==> config.mk <==
export PLATFORM = asap7
export DESIGN_NAME = fft_output_reorder
export DESIGN_NICKNAME = d
export VERILOG_FILES = /design/src/rtl/fft_pkg.sv /design/src/rtl/fft_reorder_bank.sv /design/src/rtl/fft_output_reorder.sv
export SDC_FILE = /design/constraint.sdc
export NUM_CORES = 1
export LEC_CHECK = 0
export BUFFER_PORTS_ARGS = -buffer_cell BUFx2_ASAP7_75t_R
export CAP_MARGIN = 20
export CORE_MARGIN = 0.75
export CORE_UTILIZATION = 55
export CORNER = TC
export CTS_BUF_LIST = BUFx8_ASAP7_75t_R
export DETAILED_ROUTE_END_ITERATION = 6
export PLACE_DENSITY = 0.87
export SLEW_MARGIN = 20
export SYNTH_ARGS = -nofsm -noshare
export SYNTH_HDL_FRONTEND = slang
export SYNTH_SLANG_ARGS = --single-unit
export TNS_END_PERCENT = 30
==> constraint.sdc <==
# times in ps, capacitances in fF
create_clock -name clk -period 210 [get_ports clk]
set_input_delay 42 -clock clk [delete_from_list [all_inputs] [get_ports clk]]
set_output_delay 42 -clock clk [all_outputs]
set_load 1 [all_outputs]
==> src/rtl/fft_pkg.sv <==
// Shared FFT helpers: address width and bit-reversal used by both the
// input-side scrambler and the output reorder buffer.
package fft_pkg;

    localparam int unsigned FFT_SAMPLES = 4;
    localparam int unsigned FFT_AW      = $clog2(FFT_SAMPLES);
    localparam int unsigned FFT_MAX_AW  = 16;

    function automatic int unsigned addr_width(input int unsigned samples);
        return $clog2(samples);
    endfunction

    // Reverses the low aw bits of k; bits at and above aw are returned as zero.
    function automatic logic [FFT_MAX_AW-1:0] bitrev(input logic [FFT_MAX_AW-1:0] k,
                                                     input int unsigned aw);
        logic [FFT_MAX_AW-1:0] r;
        r = '0;
        for (int unsigned i = 0; i < FFT_MAX_AW; i++) begin
            if (i < aw) begin
                r[i] = k[aw-1-i];
            end
        end
        return r;
    endfunction

endpackage

==> src/rtl/fft_reorder_bank.sv <==
// One ping-pong bank: synchronous write port, combinational read port.
module fft_reorder_bank #(
    parameter int unsigned WIDTH = 2,
    parameter int unsigned DEPTH = 4,
    parameter int unsigned AW    = 2
) (
    input  logic             clk,
    input  logic             we_i,
    input  logic [AW-1:0]    waddr_i,
    input  logic [WIDTH-1:0] wdata_i,
    input  logic [AW-1:0]    raddr_i,
    output logic [WIDTH-1:0] rdata_o
);

    logic [WIDTH-1:0] mem_q [DEPTH];

    always_ff @(posedge clk) begin
        if (we_i) begin
            mem_q[waddr_i] <= wdata_i;
        end
    end

    assign rdata_o = mem_q[raddr_i];

endmodule

==> src/rtl/fft_output_reorder.sv <==
// Reorders bit-reversed FFT output frames into natural order using two
// ping-pong banks; writes scatter to bitrev addresses, reads run linearly.
module fft_output_reorder
    import fft_pkg::*;
#(
    parameter int unsigned SAMPLES = 4,
    parameter int unsigned WIDTH   = 2
) (
    input  logic             clk,
    input  logic             rst_n,
    input  logic [WIDTH-1:0] in_data,
    input  logic             in_valid,
    output logic             in_ready,
    input  logic             in_last,
    output logic [WIDTH-1:0] out_data,
    output logic             out_valid,
    input  logic             out_ready,
    output logic             out_last,
    output logic             frame_err
);

    localparam int unsigned AW = addr_width(SAMPLES);
    localparam logic [AW-1:0] CNT_MAX = AW'(SAMPLES - 1);

    logic [1:0]    full_q, full_d;
    logic          wr_bank_q, wr_bank_d;
    logic          rd_bank_q, rd_bank_d;
    logic [AW-1:0] wr_cnt_q, wr_cnt_d;
    logic [AW-1:0] rd_cnt_q, rd_cnt_d;
    logic          frame_err_q, frame_err_d;

    logic             in_fire;
    logic             out_fire;
    logic [AW-1:0]    wr_addr;
    logic [WIDTH-1:0] bank_rdata [2];

    assign in_ready  = !full_q[wr_bank_q];
    assign out_valid = full_q[rd_bank_q];
    assign in_fire   = in_valid && in_ready;
    assign out_fire  = out_valid && out_ready;
    assign out_data  = bank_rdata[rd_bank_q];
    assign out_last  = out_valid && (rd_cnt_q == CNT_MAX);
    assign frame_err = frame_err_q;
    assign wr_addr   = AW'(bitrev(FFT_MAX_AW'(wr_cnt_q), AW));

    for (genvar b = 0; b < 2; b++) begin : g_bank
        fft_reorder_bank #(
            .WIDTH (WIDTH),
            .DEPTH (SAMPLES),
            .AW    (AW)
        ) u_bank (
            .clk     (clk),
            .we_i    (in_fire && (wr_bank_q == 1'(b))),
            .waddr_i (wr_addr),
            .wdata_i (in_data),
            .raddr_i (rd_cnt_q),
            .rdata_o (bank_rdata[b])
        );
    end

    // Write completion and read drain always target different banks, so both
    // full-flag updates can be applied in the same cycle without conflict.
    always_comb begin
        full_d      = full_q;
        wr_bank_d   = wr_bank_q;
        rd_bank_d   = rd_bank_q;
        wr_cnt_d    = wr_cnt_q;
        rd_cnt_d    = rd_cnt_q;
        frame_err_d = in_fire && (in_last != (wr_cnt_q == CNT_MAX));

        if (in_fire) begin
            if (wr_cnt_q == CNT_MAX) begin
                wr_cnt_d          = '0;
                full_d[wr_bank_q] = 1'b1;
                wr_bank_d         = !wr_bank_q;
            end else begin
                wr_cnt_d = wr_cnt_q + AW'(1);
            end
        end

        if (out_fire) begin
            if (rd_cnt_q == CNT_MAX) begin
                rd_cnt_d          = '0;
                full_d[rd_bank_q] = 1'b0;
                rd_bank_d         = !rd_bank_q;
            end else begin
                rd_cnt_d = rd_cnt_q + AW'(1);
            end
        end
    end

    always_ff @(posedge clk or negedge rst_n) begin
        if (!rst_n) begin
            full_q      <= '0;
            wr_bank_q   <= 1'b0;
            rd_bank_q   <= 1'b0;
            wr_cnt_q    <= '0;
            rd_cnt_q    <= '0;
            frame_err_q <= 1'b0;
        end else begin
            full_q      <= full_d;
            wr_bank_q   <= wr_bank_d;
            rd_bank_q   <= rd_bank_d;
            wr_cnt_q    <= wr_cnt_d;
            rd_cnt_q    <= rd_cnt_d;
            frame_err_q <= frame_err_d;
        end
    end

endmodule

==> After elaboration in Yosys (flattened, before gate mapping) <==
Memory sizes are Yosys's and may differ from the RTL's.
Cells that the tools add are included.
{ "totals": {"register_bits": 9, "in_bits": 7, "n_memories": 2, "wordCells": 57, "out_inout_bits": 6, "mem_bits_rw": 16} }
{ "memory_table": {"columns": ["name", "words", "word_bits", "rd", "rd_ports_with_merged_regs", "wr", "line_no", "source"], "rows": [
  ["g_bank[0].u_bank.mem_q", 4, 2, 1, 0, 1, "fft_reorder_bank.sv:15", "logic [WIDTH-1:0] mem_q [DEPTH];"],
  ["g_bank[1].u_bank.mem_q", 4, 2, 1, 0, 1, "fft_reorder_bank.sv:15", null]
]} }
{ "classes": {"muxes": 21, "reduce_logical": 13, "magnitude_cmp": 5, "add_sub_neg": 2, "bitwise": 5, "eq_ne": 3} }
{ "op_table": {"columns": ["cell", "count"], "rows": [
  ["2-to-1 mux 2 bit", 9],
  ["2-to-1 mux 1 bit", 10],
  ["logical AND 1 bit", 8],
  ["adder 2 x 1 -> 2 bit, second input constant", 2],
  ["equality test 2 bit, second input constant", 2],
  ["less-than comparator 1 x 2 -> 1 bit, second input constant", 2],
  ["AND reduction 2 bit", 2],
  ["zero test 1 bit", 3],
  ["bitwise AND 2 bit", 1],
  ["demux 1 bit (select 1 bit)", 2],
  ["greater-or-equal comparator 1 bit, second input constant", 2],
  ["greater-or-equal comparator 2 bit, second input constant", 1],
  ["inverter 1 -> 2 bit", 1],
  ["inverter 2 bit", 1],
  ["OR 2 bit", 1],
  ["!= test 1 bit", 1],
  ["inverter 1 bit", 1]
]} }

==> Depth between registers and ports, before layout <==
Gate-level depths: netlist (run 1).
{ "depth": {"word_depth": 10, "depth_mapped": 5, "ltp_nobuf": 4} }

==> Hierarchy <==
Synthesis (run 1) repeated with hierarchy kept, for this count alone.
{ "unflattened": {"cells_unflattened": 158, "area_unflattened_um2": 20.062} }
{ "modules_own_cells": {"columns": ["module", "seq_area_each_um2", "area_each_um2", "cells_each", "n_inst"], "rows": [
  ["fft_output_reorder", 3.412, 7.713, 56, 1],
  ["fft_reorder_bank at g_bank[0].u_bank", 2.333, 6.182, 51, 1],
  ["fft_reorder_bank at g_bank[1].u_bank", 2.333, 6.167, 51, 1]
]} }

==> Worst setup path after synthesis (run 1) <==
No wires, ideal clock.
{ "synth_timing": {"kind": "register -> output", "from": "register rd_cnt_q[1]", "to": "output port out_data[0]", "slack_ps": -18.9, "path_buffers": 0, "path_stages_with_launch": 5, "t_arrival_ps": 186.9, "required_time_ps": 168.0, "path_cell_list": "DFFASRHQNx1 -> INVx1 -> AND2x2 -> OA211x2 -> OR4x1"} }
{ "synth_via": {"elab_chain_cells": 4, "word_cells_on_any_way": 5, "cone_classes": "mux (3); memory (2)"} }
{ "synth_lines": {"columns": ["element", "line_no", "source"], "rows": [
  ["start: declaration", "fft_output_reorder.sv:29", "logic [AW-1:0] rd_cnt_q, rd_cnt_d;"],
  ["start signal: assignment", "fft_output_reorder.sv:105", "rd_cnt_q <= rd_cnt_d;"],
  ["memory (4 x 2 bit)", null, null],
  ["2-to-1 mux 2 bit (not written as such) * (3 in a row)", "fft_output_reorder.sv:41", "assign out_data = bank_rdata[rd_bank_q];"],
  ["end: declaration", "fft_output_reorder.sv:15", "output logic [WIDTH-1:0] out_data,"]
]} }
Every way passes the cells marked *; elsewhere a longest branch is shown, timed or not. The select of a mux whose other input is x is not followed.

==> Worst setup path in the final report (run 1) <==
{ "layout_timing": {"from": "register rd_bank_q", "to": "output port out_data[0]"} }
{ "layout_via": {"elab_chain_cells": 4} }
{ "layout_lines": {"columns": ["element", "line_no", "source"], "rows": [
  ["start: declaration", "fft_output_reorder.sv:27", "logic rd_bank_q, rd_bank_d;"],
  ["start signal: assignment", "fft_output_reorder.sv:103", "rd_bank_q <= rd_bank_d;"],
  ["inverter 1 -> 2 bit (not written as such)", "fft_output_reorder.sv:41", null],
  ["2-to-1 mux 2 bit (not written as such) (3 in a row)", "fft_output_reorder.sv:41", null]
]} }
No other way between the ends. The select of a mux whose other input is x is not followed.

==> impl_metrics.json, run 1 <==
{
  "status": "finished, violations left",
  "violations": "setup timing",
  "powerDensity_nw_per_um2": 39160,
  "clk-insertion-delay-late_ps": 46,
  "end_kind": "primary output",
  "num_rows": 21,
  "r2r_start": "rd_bank_q",
  "cts_buffer_depth": 2,
  "post-route-drc-count": 0,
  "fin_crit_ps": 298.8,
  "setup_tns_ps": -423.7,
  "worstMarginPinSlew_ps": 52.69,
  "cts_root_buffer": "BUFx8",
  "cts_tree": "built",
  "worst_ep_arrival_time_ps": 257,
  "synth.yosys.warnings": 1,
  "grt_first_pass_wirelength_um": 550,
  "synthDistinctLibCells": 26,
  "fin_nets": 184,
  "synth-seq-cells": 25,
  "drtAntennaViolNets": 0,
  "min_period_over_period": 1.423,
  "area_growth_pct": 26.50,
  "required_ps": 168,
  "setup_ws_ps": -88.76,
  "p_leak_nw": 18.44,
  "place.port_buffers": 12,
  "syn_area_um2": 18.49,
  "wl_per_cell_um": 1.569,
  "synth_top_cell_area_share": 0.2524,
  "first_pass_iters": 2,
  "drv_slew": 0,
  "routed_via_density": 6.234,
  "synth_area_per_cell_um2": 0.1359,
  "clkSinkCount": 25,
  "max_slew_margin": 0.8353,
  "cts_made_buffers": 3,
  "maxCapViolations": 0,
  "worstSetupStartpointType": "register",
  "postSynthCellCount": 136,
  "die_area_um2": 53.25,
  "grt_max_degree": 15,
  "antennaDiodeCount": 0,
  "fin_skew_ps": 2.253,
  "worstSetupStartpoint": "rd_bank_q",
  "start_util": 0.5643,
  "max_clock_freq_mhz": 3347,
  "synth_top_cell_by_area": "DFFHQNx1",
  "hold_path.class": "in2async",
  "grt_overflow": 0,
  "yosysSeqAreaShare": 0.4369,
  "final_util": 0.7138,
  "rsz0062_at_grt": "yes",
  "place.gp.congestion": 0.4991,
  "finalSetupViolations": 10,
  "chipHeight_um": 7.297,
  "synthTopCellsByArea": "DFFHQNx1, DFFASRHQNx1, NAND2x1",
  "ir_worst_vdd_uv": 23020,
  "clkTransAtPathRegs_ps": 18,
  "dr.first_iter.drc_count": 37,
  "final_cell_mix": "BUFx3, NAND2x1, DFFHQNx1",
  "die_w_um": 7.297,
  "grt_pass1_vias": 1212,
  "vias": 1359,
  "boundaryPins": 13,
  "final_common_cell": "BUFx3",
  "p_total_uw": 915.9,
  "detailed_place_hpwl_um": 250.7,
  "final_hold_viol_count": 0,
  "critPathKind": "reg2out",
  "worstPathMaxFanout": 5,
  "drive_gt1_frac": 0.4205,
  "core_um2": 32.76,
  "grt_use_total": 0.08482,
  "htreeDepth": 1,
  "wirelength_um": 342
}
==> per-layer routing <==
layer | routed length (um) | part of all wire | track usage | vias up
M4 | 28 | 0.082 | 0.01881 | 14
M5 | 10 | 0.029 | 0.02494 | 0
M2 | 124 | 0.36 | 0.1948 | 727
M6 | 0 | 0 | 0 | 0
M7 | 0 | 0 | 0 | -
M3 | 179 | 0.52 | 0.1765 | 88
M1 | - | - | - | 530
==> worst max-delay path: stages, from the launching register on <==
cell and delay, ps:
DFFASRHQNx1 76, INVx1 19, AND2x2 24, OA211x2 35, OR4x1 38, BUFx3 20
==> Yosys cell counts (all sizes together) <==
library cell,number
NAND2,19
INV,17
DFFHQN,16
OA21,10
DFFASRHQN,9
AND3,8
AO21,8
NOR2,8
OA211,8
BUF,6
OR4,5
AND2,4
AND4,4
OR5,4
AOI21,3
OAI21,2
XNOR2,2
AOI22,1
TIEHI,1
XOR2,1
==> report_power, final <==
part           switching, mW  internal (mW)  leakage [nW]
clock                 0.0449         0.0508         0.793
combinational          0.216          0.281          12.4
sequential            0.0588          0.265          5.24
==> state kept, by name (all words and copies together) (netlist names) <==
signal / count
frame_err: 1
full_q: 2
g_bank.u_bank.mem_q: 16
rd_bank_q: 1
rd_cnt_q: 2
wr_bank_q: 1
wr_cnt_q: 2
==> through the flow <==
stage	std cells	instance area (um2)	hold WS (ps)	setup WS, ps
5_1_grt	218	23.39	7.040	-96.22
6_report	218	23.39	6.765	-88.76
4_1_cts	215	23.01	8.235	-92.57
2_1_floorplan	144	18.87	20.84	-14.55
3_3_place_gp	209	21.90	44.14	-39.91
3_5_place_dp	209	21.90	44.48	-41.37
==> layout make-up <==
| cell class | instances | area [um2] |
|---|---|---|
| fill | 158 | 9.375 |
| multi-input combinational | 87 | 8.996 |
| sequential | 25 | 8.077 |
| timing repair buffer | 34 | 3.208 |
| tap | 42 | 1.225 |
| inverter | 17 | 0.8894 |
| clock buffer | 3 | 0.5249 |
| tie | 9 | 0.3937 |
| clock inverter | 1 | 0.07290 |
==> timing repair <==
item | 4_1_cts | 5_1_grt
endpoints found under the hold margin | 9 | 0
hold buffers | 1 | 0
pin swaps | 4 | 0
setup buffers | 1 | 3
gates resized for setup | 10 | 5
gates cloned | 0 | 0
setup endpoints to repair | 10 | 18
==> worst paths after layout <==
path / to / cells after the start / slack (ps)
worst max-delay path: out_data[0] / 5 / -89
worst min-delay path: rd_cnt_q[1] / 2 / 7
worst max register to register: rd_bank_q / 6 / -22
worst min register to register: g_bank[1].u_bank.mem_q[0][1] / 2 / 67
max in group asynchronous: rd_cnt_q[0] / 2 / 189
min in group clk: rd_cnt_q[0] / 3 / 26
==> cells by family after synthesis <==
family / share of synthesized area
compound gates: 0.1830
xor+xnor: 0.02760
buf+inv: 0.08833
flops: 0.4369
other cells: 0.002366
simple gates: 0.2618
Power figures use the tool's default switching activity.
==> run 2, diff against run 1 <==
- ABC_AREA: default -> 1
==> impl_metrics.json, run 2 <==
{
  "status": "finished, violations left",
  "violations": "setup timing",
  "synthArstFlopShare": 0.3600,
  "clkTransAtPathRegs_ps": 18,
  "fin_nets": 214,
  "worst_ep_arrival_time_ps": 224,
  "die_w_um": 7.843,
  "max_slew_margin": 0.7877,
  "synth.yosys.warnings": 1,
  "detailed_place_hpwl_um": 276.2,
  "post-route-drc-count": 0,
  "finalSetupViolations": 5,
  "cts_buffer_depth": 2,
  "m3_length_um": 177,
  "ir_worst_vdd_uv": 9848,
  "cts_made_buffers": 3,
  "worstSetupStartpoint": "rd_cnt_q[0]",
  "rsz0062_at_grt": "yes",
  "boundaryPins": 13,
  "final_util": 0.6663,
  "core_um2": 39.23,
  "placed_cells": 246,
  "worstSetupStartpointType": "register",
  "critPathMaxStageDelay_ps": 61,
  "end_kind": "primary output",
  "num_rows": 23,
  "p_leak_nw": 18.80,
  "drv_slew": 0,
  "vias": 1386,
  "fin_skew_ps": 2.101,
  "fin_cells": 252,
  "crit_slowest_cell": "DFFASRHQNx1",
  "yosysSeqAreaShare": 0.3650,
  "yosysMostFrequentCell": "NAND2x1",
  "grt_first_pass_wirelength_um": 582,
  "synthTopCellsByArea": "DFFHQNx1, DFFASRHQNx1, NAND2x1",
  "required_ps": 168,
  "largest_reg_flops": 16,
  "synthFlopType": "DFFHQNx1",
  "worstMarginPinSlew_ps": 67.95,
  "grt_pass1_vias": 1364,
  "wirelength_m2_um": 139,
  "max_clock_freq_mhz": 3752,
  "first_pass_iters": 3,
  "r2r_start": "wr_bank_q",
  "place.gp.congestion": 0.4989,
  "fin_crit_ps": 266.5,
  "maxCapViolations": 0,
  "start_util": 0.5641,
  "routed_via_density": 5.500,
  "path_buf_inv": 2,
  "worstPathMaxFanout": 18,
  "grt_max_degree": 20,
  "synth_top_cell_by_area": "DFFHQNx1",
  "path_cells": "BUFx6f > OR2x2 > AOI21x1 > OAI21x1 > NAND2x1 > BUFx2",
  "htreeDepth": 1,
  "clkSinkCount": 25,
  "cts_tree": "built",
  "wirelength_um": 342,
  "synth_common_cells": "NAND2x1, INVx1, DFFHQNx1",
  "p_total_mw": 1.006,
  "final_common_cell": "NAND2x1",
  "antennaDiodeCount": 0,
  "hold_ws_ps": 7.347,
  "postSynthCellCount": 173,
  "hold_path.class": "in2async",
  "drtAntennaViolNets": 0,
  "top_register": "g_bank.u_bank.mem_q",
  "synth_area_per_cell_um2": 0.1279,
  "powerDensity_nw_per_um2": 38480,
  "synthDistinctLibCells": 25,
  "grt_use_total": 0.07719,
  "crit_family": "flip-flops",
  "cts_root_buffer": "BUFx8",
  "wl_m4_um": 16,
  "clk-insertion-delay-late_ps": 46,
  "wl_per_cell_um": 1.357,
  "min_period_over_period": 1.269,
  "final_cell_mix": "NAND2x1, INVx1, DFFHQNx1",
  "chipHeight_um": 7.843,
  "synth_top_cell_area_share": 0.2108,
  "final_hold_viol_count": 0,
  "critPathKind": "reg2out",
  "place.port_buffers": 12,
  "die_area_um2": 61.51,
  "synth-seq-cells": 25,
  "dr.first_iter.drc_count": 59,
  "drive_gt1_frac": 0.3010,
  "area_growth_pct": 18.12,
  "grt_overflow": 0,
  "syn_area_um2": 22.13,
  "setup_ws_ps": -56.50
}
==> run 2: worst reg2reg max path: cells and delay by family (launching register included) <==
family                    cells  stage delay, ps
and+or+nand+nor               1              22
xor gates and xnor gates      1              40
buffers and inverters         1              22
AOI/OAI and AO/OA             1              23
DFF                           1              85
==> run 2: per-stage QoR <==
| stage | setup WS [ps] | instance area, um2 | TNS (ps) |
|---|---|---|---|
| 2_1_floorplan | 2.603 | 22.48 | 0 |
| 3_3_place_gp | -3.071 | 25.28 | -5.520 |
| 3_5_place_dp | -3.806 | 25.28 | -6.976 |
| 4_1_cts | -56.04 | 26.03 | -227.1 |
| 5_1_grt | -64.88 | 26.14 | -262.3 |
| 6_report | -56.50 | 26.14 | -224.8 |
==> run 2: cells by family after synthesis <==
| group | count (synthesis) | synth area share |
|---|---|---|
| and+or+nand+nor | 74 | 0.3300 |
| AOI/OAI and AO/OA | 39 | 0.1864 |
| buffers and inverters | 31 | 0.09486 |
| DFF | 25 | 0.3650 |
| xor gates and xnor gates | 3 | 0.02174 |
| other | 1 | 0.001976 |
==> run 2: cell type report <==
cell class,instances,area (um2)
multi-input combinational,116,11.97
tap,46,1.341
clock inverter,1,0.07290
sequential,25,8.077
fill,204,13.09
timing repair buffer,25,2.333
clock buffer,3,0.5249
tie,9,0.3937
inverter,27,1.429
==> run 2: path summary, 6_finish.rpt <==
path,slack (ps),endpoint,cells past startpoint
max,-56,out_data[0],6
max reg2reg,0.8,wr_cnt_q[0],4
min,7,wr_bank_q,2
min reg2reg,54,g_bank[1].u_bank.mem_q[3][0],1
min in group clk,19,g_bank[1].u_bank.mem_q[3][1],3
max in group asynchronous,188,rd_bank_q,2
==> run 2: repair_timing <==
action                                  4_1_cts  5_1_grt
endpoints found under the hold margin         9        0
hold buffers                                  1        0
pin swaps                                     0        2
endpoints found under the setup margin        5        8
gates resized for setup                       2        2
setup buffers                                 0        1
==> run 2: power by group <==
group	switching [mW]	internal [mW]	total, mW	leakage (nW)
logic	0.319	0.261	0.580	12.7
clock network	0.0460	0.0508	0.0968	0.793
registers	0.0593	0.270	0.329	5.29
total	0.424	0.581	1.01	18.8
==> run 2: routing by layer <==
metal,GRT usage,part of all wire
M2,0.1729,0.41
M3,0.1614,0.52
M4,0.01261,0.047
M5,0.02806,0.026
M6,0,0
M7,0,0
==> run 3, diff against run 2 <==
- PLACE_DENSITY: 0.87 -> 0.86
- SYNTH_HIERARCHICAL: default -> 1
- SYNTH_MINIMUM_KEEP_SIZE: default -> 0
- TNS_END_PERCENT: 30 -> 20
==> impl_metrics.json, run 3 <==
{
  "status": "finished, violations left",
  "violations": "setup timing",
  "chipHeight_um": 8.203,
  "synth_top_cell_by_area": "DFFHQNx1",
  "final_common_cell": "OAI21x1",
  "required_ps": 168,
  "place.gp.congestion": 0.5313,
  "start_util": 0.5696,
  "crit_slowest_cell": "DFFASRHQNx1",
  "fin_crit_ps": 293.4,
  "wirelength_um": 394,
  "wl_per_cell_um": 1.363,
  "p_total_mw": 1.123,
  "boundaryPins": 13,
  "powerDensity_nw_per_um2": 37030,
  "rsz0062_at_grt": "yes",
  "synth_common_cells": "OAI21x1, INVx1, NOR2x1",
  "synthTopCellsByArea": "DFFHQNx1, OAI21x1, DFFASRHQNx1",
  "worst_ep_arrival_time_ps": 251,
  "first_pass_iters": 2,
  "clkSinkCount": 25,
  "fin_nets": 249,
  "postSynthCellCount": 195,
  "ff2ff_path_depth": 7,
  "final_area_um2": 30.33,
  "drive_gt1_frac": 0.3610,
  "clk-insertion-delay-late_ps": 45,
  "final_hold_viol_count": 0,
  "critPathMaxStageDelay_ps": 67,
  "maxCapViolations": 0,
  "yosysSeqAreaShare": 0.3268,
  "synthDistinctLibCells": 21,
  "synth_area_per_cell_um2": 0.1267,
  "core_um2": 43.39,
  "syn_area_um2": 24.71,
  "detailed_place_hpwl_um": 295.3,
  "top_register": "g_bank.u_bank/mem_q",
  "synthArstFlopShare": 0.3600,
  "reg2reg_slack_ps": -26,
  "worstPathMaxFanout": 8,
  "place.port_buffers": 12,
  "max_clock_freq_mhz": 3409,
  "synth.yosys.warnings": 34,
  "grt_overflow": 0,
  "hold_path.class": "in2async",
  "synthFlopType": "DFFHQNx1",
  "critPathKind": "reg2out",
  "cts_root_buffer": "BUFx8",
  "worstMarginPinSlew_ps": 72.30,
  "dr.first_iter.drc_count": 18,
  "final_cell_mix": "OAI21x1, INVx1, BUFx3",
  "m3_length_um": 211,
  "setup_ws_ps": -83.38,
  "synth_top_cell_area_share": 0.1888,
  "synth-seq-cells": 25,
  "die_area_um2": 67.29,
  "r2r-end": "wr_cnt_q[1]",
  "end_kind": "primary output",
  "yosysMostFrequentCell": "OAI21x1",
  "cts_buffer_depth": 2,
  "cts_tree": "built",
  "drv_slew": 0,
  "wirelength_m2_um": 152,
  "worstSetupStartpoint": "rd_cnt_q[0]",
  "p_leak_nw": 22.53,
  "area_growth_pct": 22.71,
  "min_period_over_period": 1.397,
  "htreeDepth": 1,
  "grt_first_pass_wirelength_um": 687,
  "grt_use_total": 0.07939,
  "hold_ws_ps": 8.366,
  "routed_via_density": 5.578,
  "grt_max_degree": 14,
  "antennaDiodeCount": 0,
  "post-route-drc-count": 0,
  "drtAntennaViolNets": 0,
  "place_area_um2": 28.43,
  "fill_cells": 203,
  "grt_pass1_vias": 1634,
  "finalSetupViolations": 25,
  "wl_m4_um": 21,
  "path_cells": "INVx3 > INVx4 > NOR2x1 > NOR2x1 > NOR2x1 > AND2x2 > AO21x1 > BUFx3",
  "clkTransAtPathRegs_ps": 17,
  "worstSetupStartpointType": "register",
  "cts_made_buffers": 3,
  "max_slew_margin": 0.7740,
  "cpMostUsedCell": "NOR2x1",
  "num_rows": 24,
  "die_w_um": 8.203,
  "fin_skew_ps": 2.019,
  "ir_worst_vdd_uv": 7005,
  "r2r_start": "wr_bank_q",
  "vias": 1612,
  "largest_reg_flops": 16
}
-- run 3: cell types whose count changed after synthesis, moves of 8 or more --
cell     previous run  this run
NOR2x1              8        26
INVx1              19        33
AO21x1             14         2
OR3x1              14         0
OAI21x1            10        34
NAND3x1             1         9
NAND2x1            31        15
-- run 3: kinds of logic (layout without fill, tap and decap cells) --
logic type             Yosys count  count (layout)  synth area share
AND/OR/NAND/NOR                 75              75            0.3333
buffers and inverters           48              86            0.1174
flip-flops                      25              25            0.3268
other                            1               9          0.001770
XOR/XNOR                         3               3           0.02006
AO/OA/AOI/OAI                   43              43            0.2006
-- run 3: power breakdown --
part           switching (mW)  total (mW)  internal (mW)
registers              0.0603       0.319          0.259
logic                   0.413       0.713          0.300
clock network          0.0418      0.0915         0.0497
-- run 3: worst max-delay path, delay by kind of cell, from the launching register on --
kind                   cells  cell delay (ps)
and+or+nand+nor            4               57
DFF                        1               67
buffers and inverters      3               59
AOI/OAI and AO/OA          1               21
-- run 3: layer usage --
metal  vias to the layer above  share of wire  GRT usage
M1                         670              -          -
M2                         871           0.39     0.1720
M3                          58           0.54     0.1718
M4                          13          0.053    0.01538
M5                           0          0.020    0.02332
M6                           0              0          0
M7                           -              0          0
-- run 3: final cells by class --
type	instances	area [um2]	share of cell area
Clock buffer	3	0.5249	0.01731
Timing Repair Buffer	37	3.353	0.1106
Tap cell	48	1.400	0.04615
Inverter	45	2.435	0.08029
Clock inverter	1	0.04374	0.001442
Sequential cell	25	8.077	0.2663
Tie cell	9	0.3937	0.01298
Multi-Input combinational cell	121	14.10	0.4649
-- run 3: repair_timing --
item | CTS | global route
gates cloned | 0 | 0
setup buffers | 6 | 2
endpoints found under the hold margin | 9 | 0
endpoints found under the setup margin | 25 | 30
gates resized for setup | 11 | 3
pin swaps | 7 | 9
hold buffers | 1 | 0
-- run 3: stage by stage --
step                utilization  worst slack [ps]  std cells  setup TNS, ps
floorplan                     -            -28.14        203         -96.38
global route             0.6989            -95.04        289         -801.7
CTS                      0.6909            -82.45        287         -481.8
global placement         0.6552            -27.41        276         -129.4
finish                   0.6989            -83.38        289         -614.4
detailed placement       0.6552            -31.59        276         -160.9
-- run 3: how the worst max path moves through the flow --
stage                             end  slack (ps)  cells after the start
after global routing      out_data[0]         -95                      8
after global placement    out_data[0]         -27                      8
after floorplan           out_data[0]         -28                      7
final                     out_data[0]         -83                      8
after detailed placement  out_data[0]         -32                      8
after CTS                 out_data[1]         -82                      8
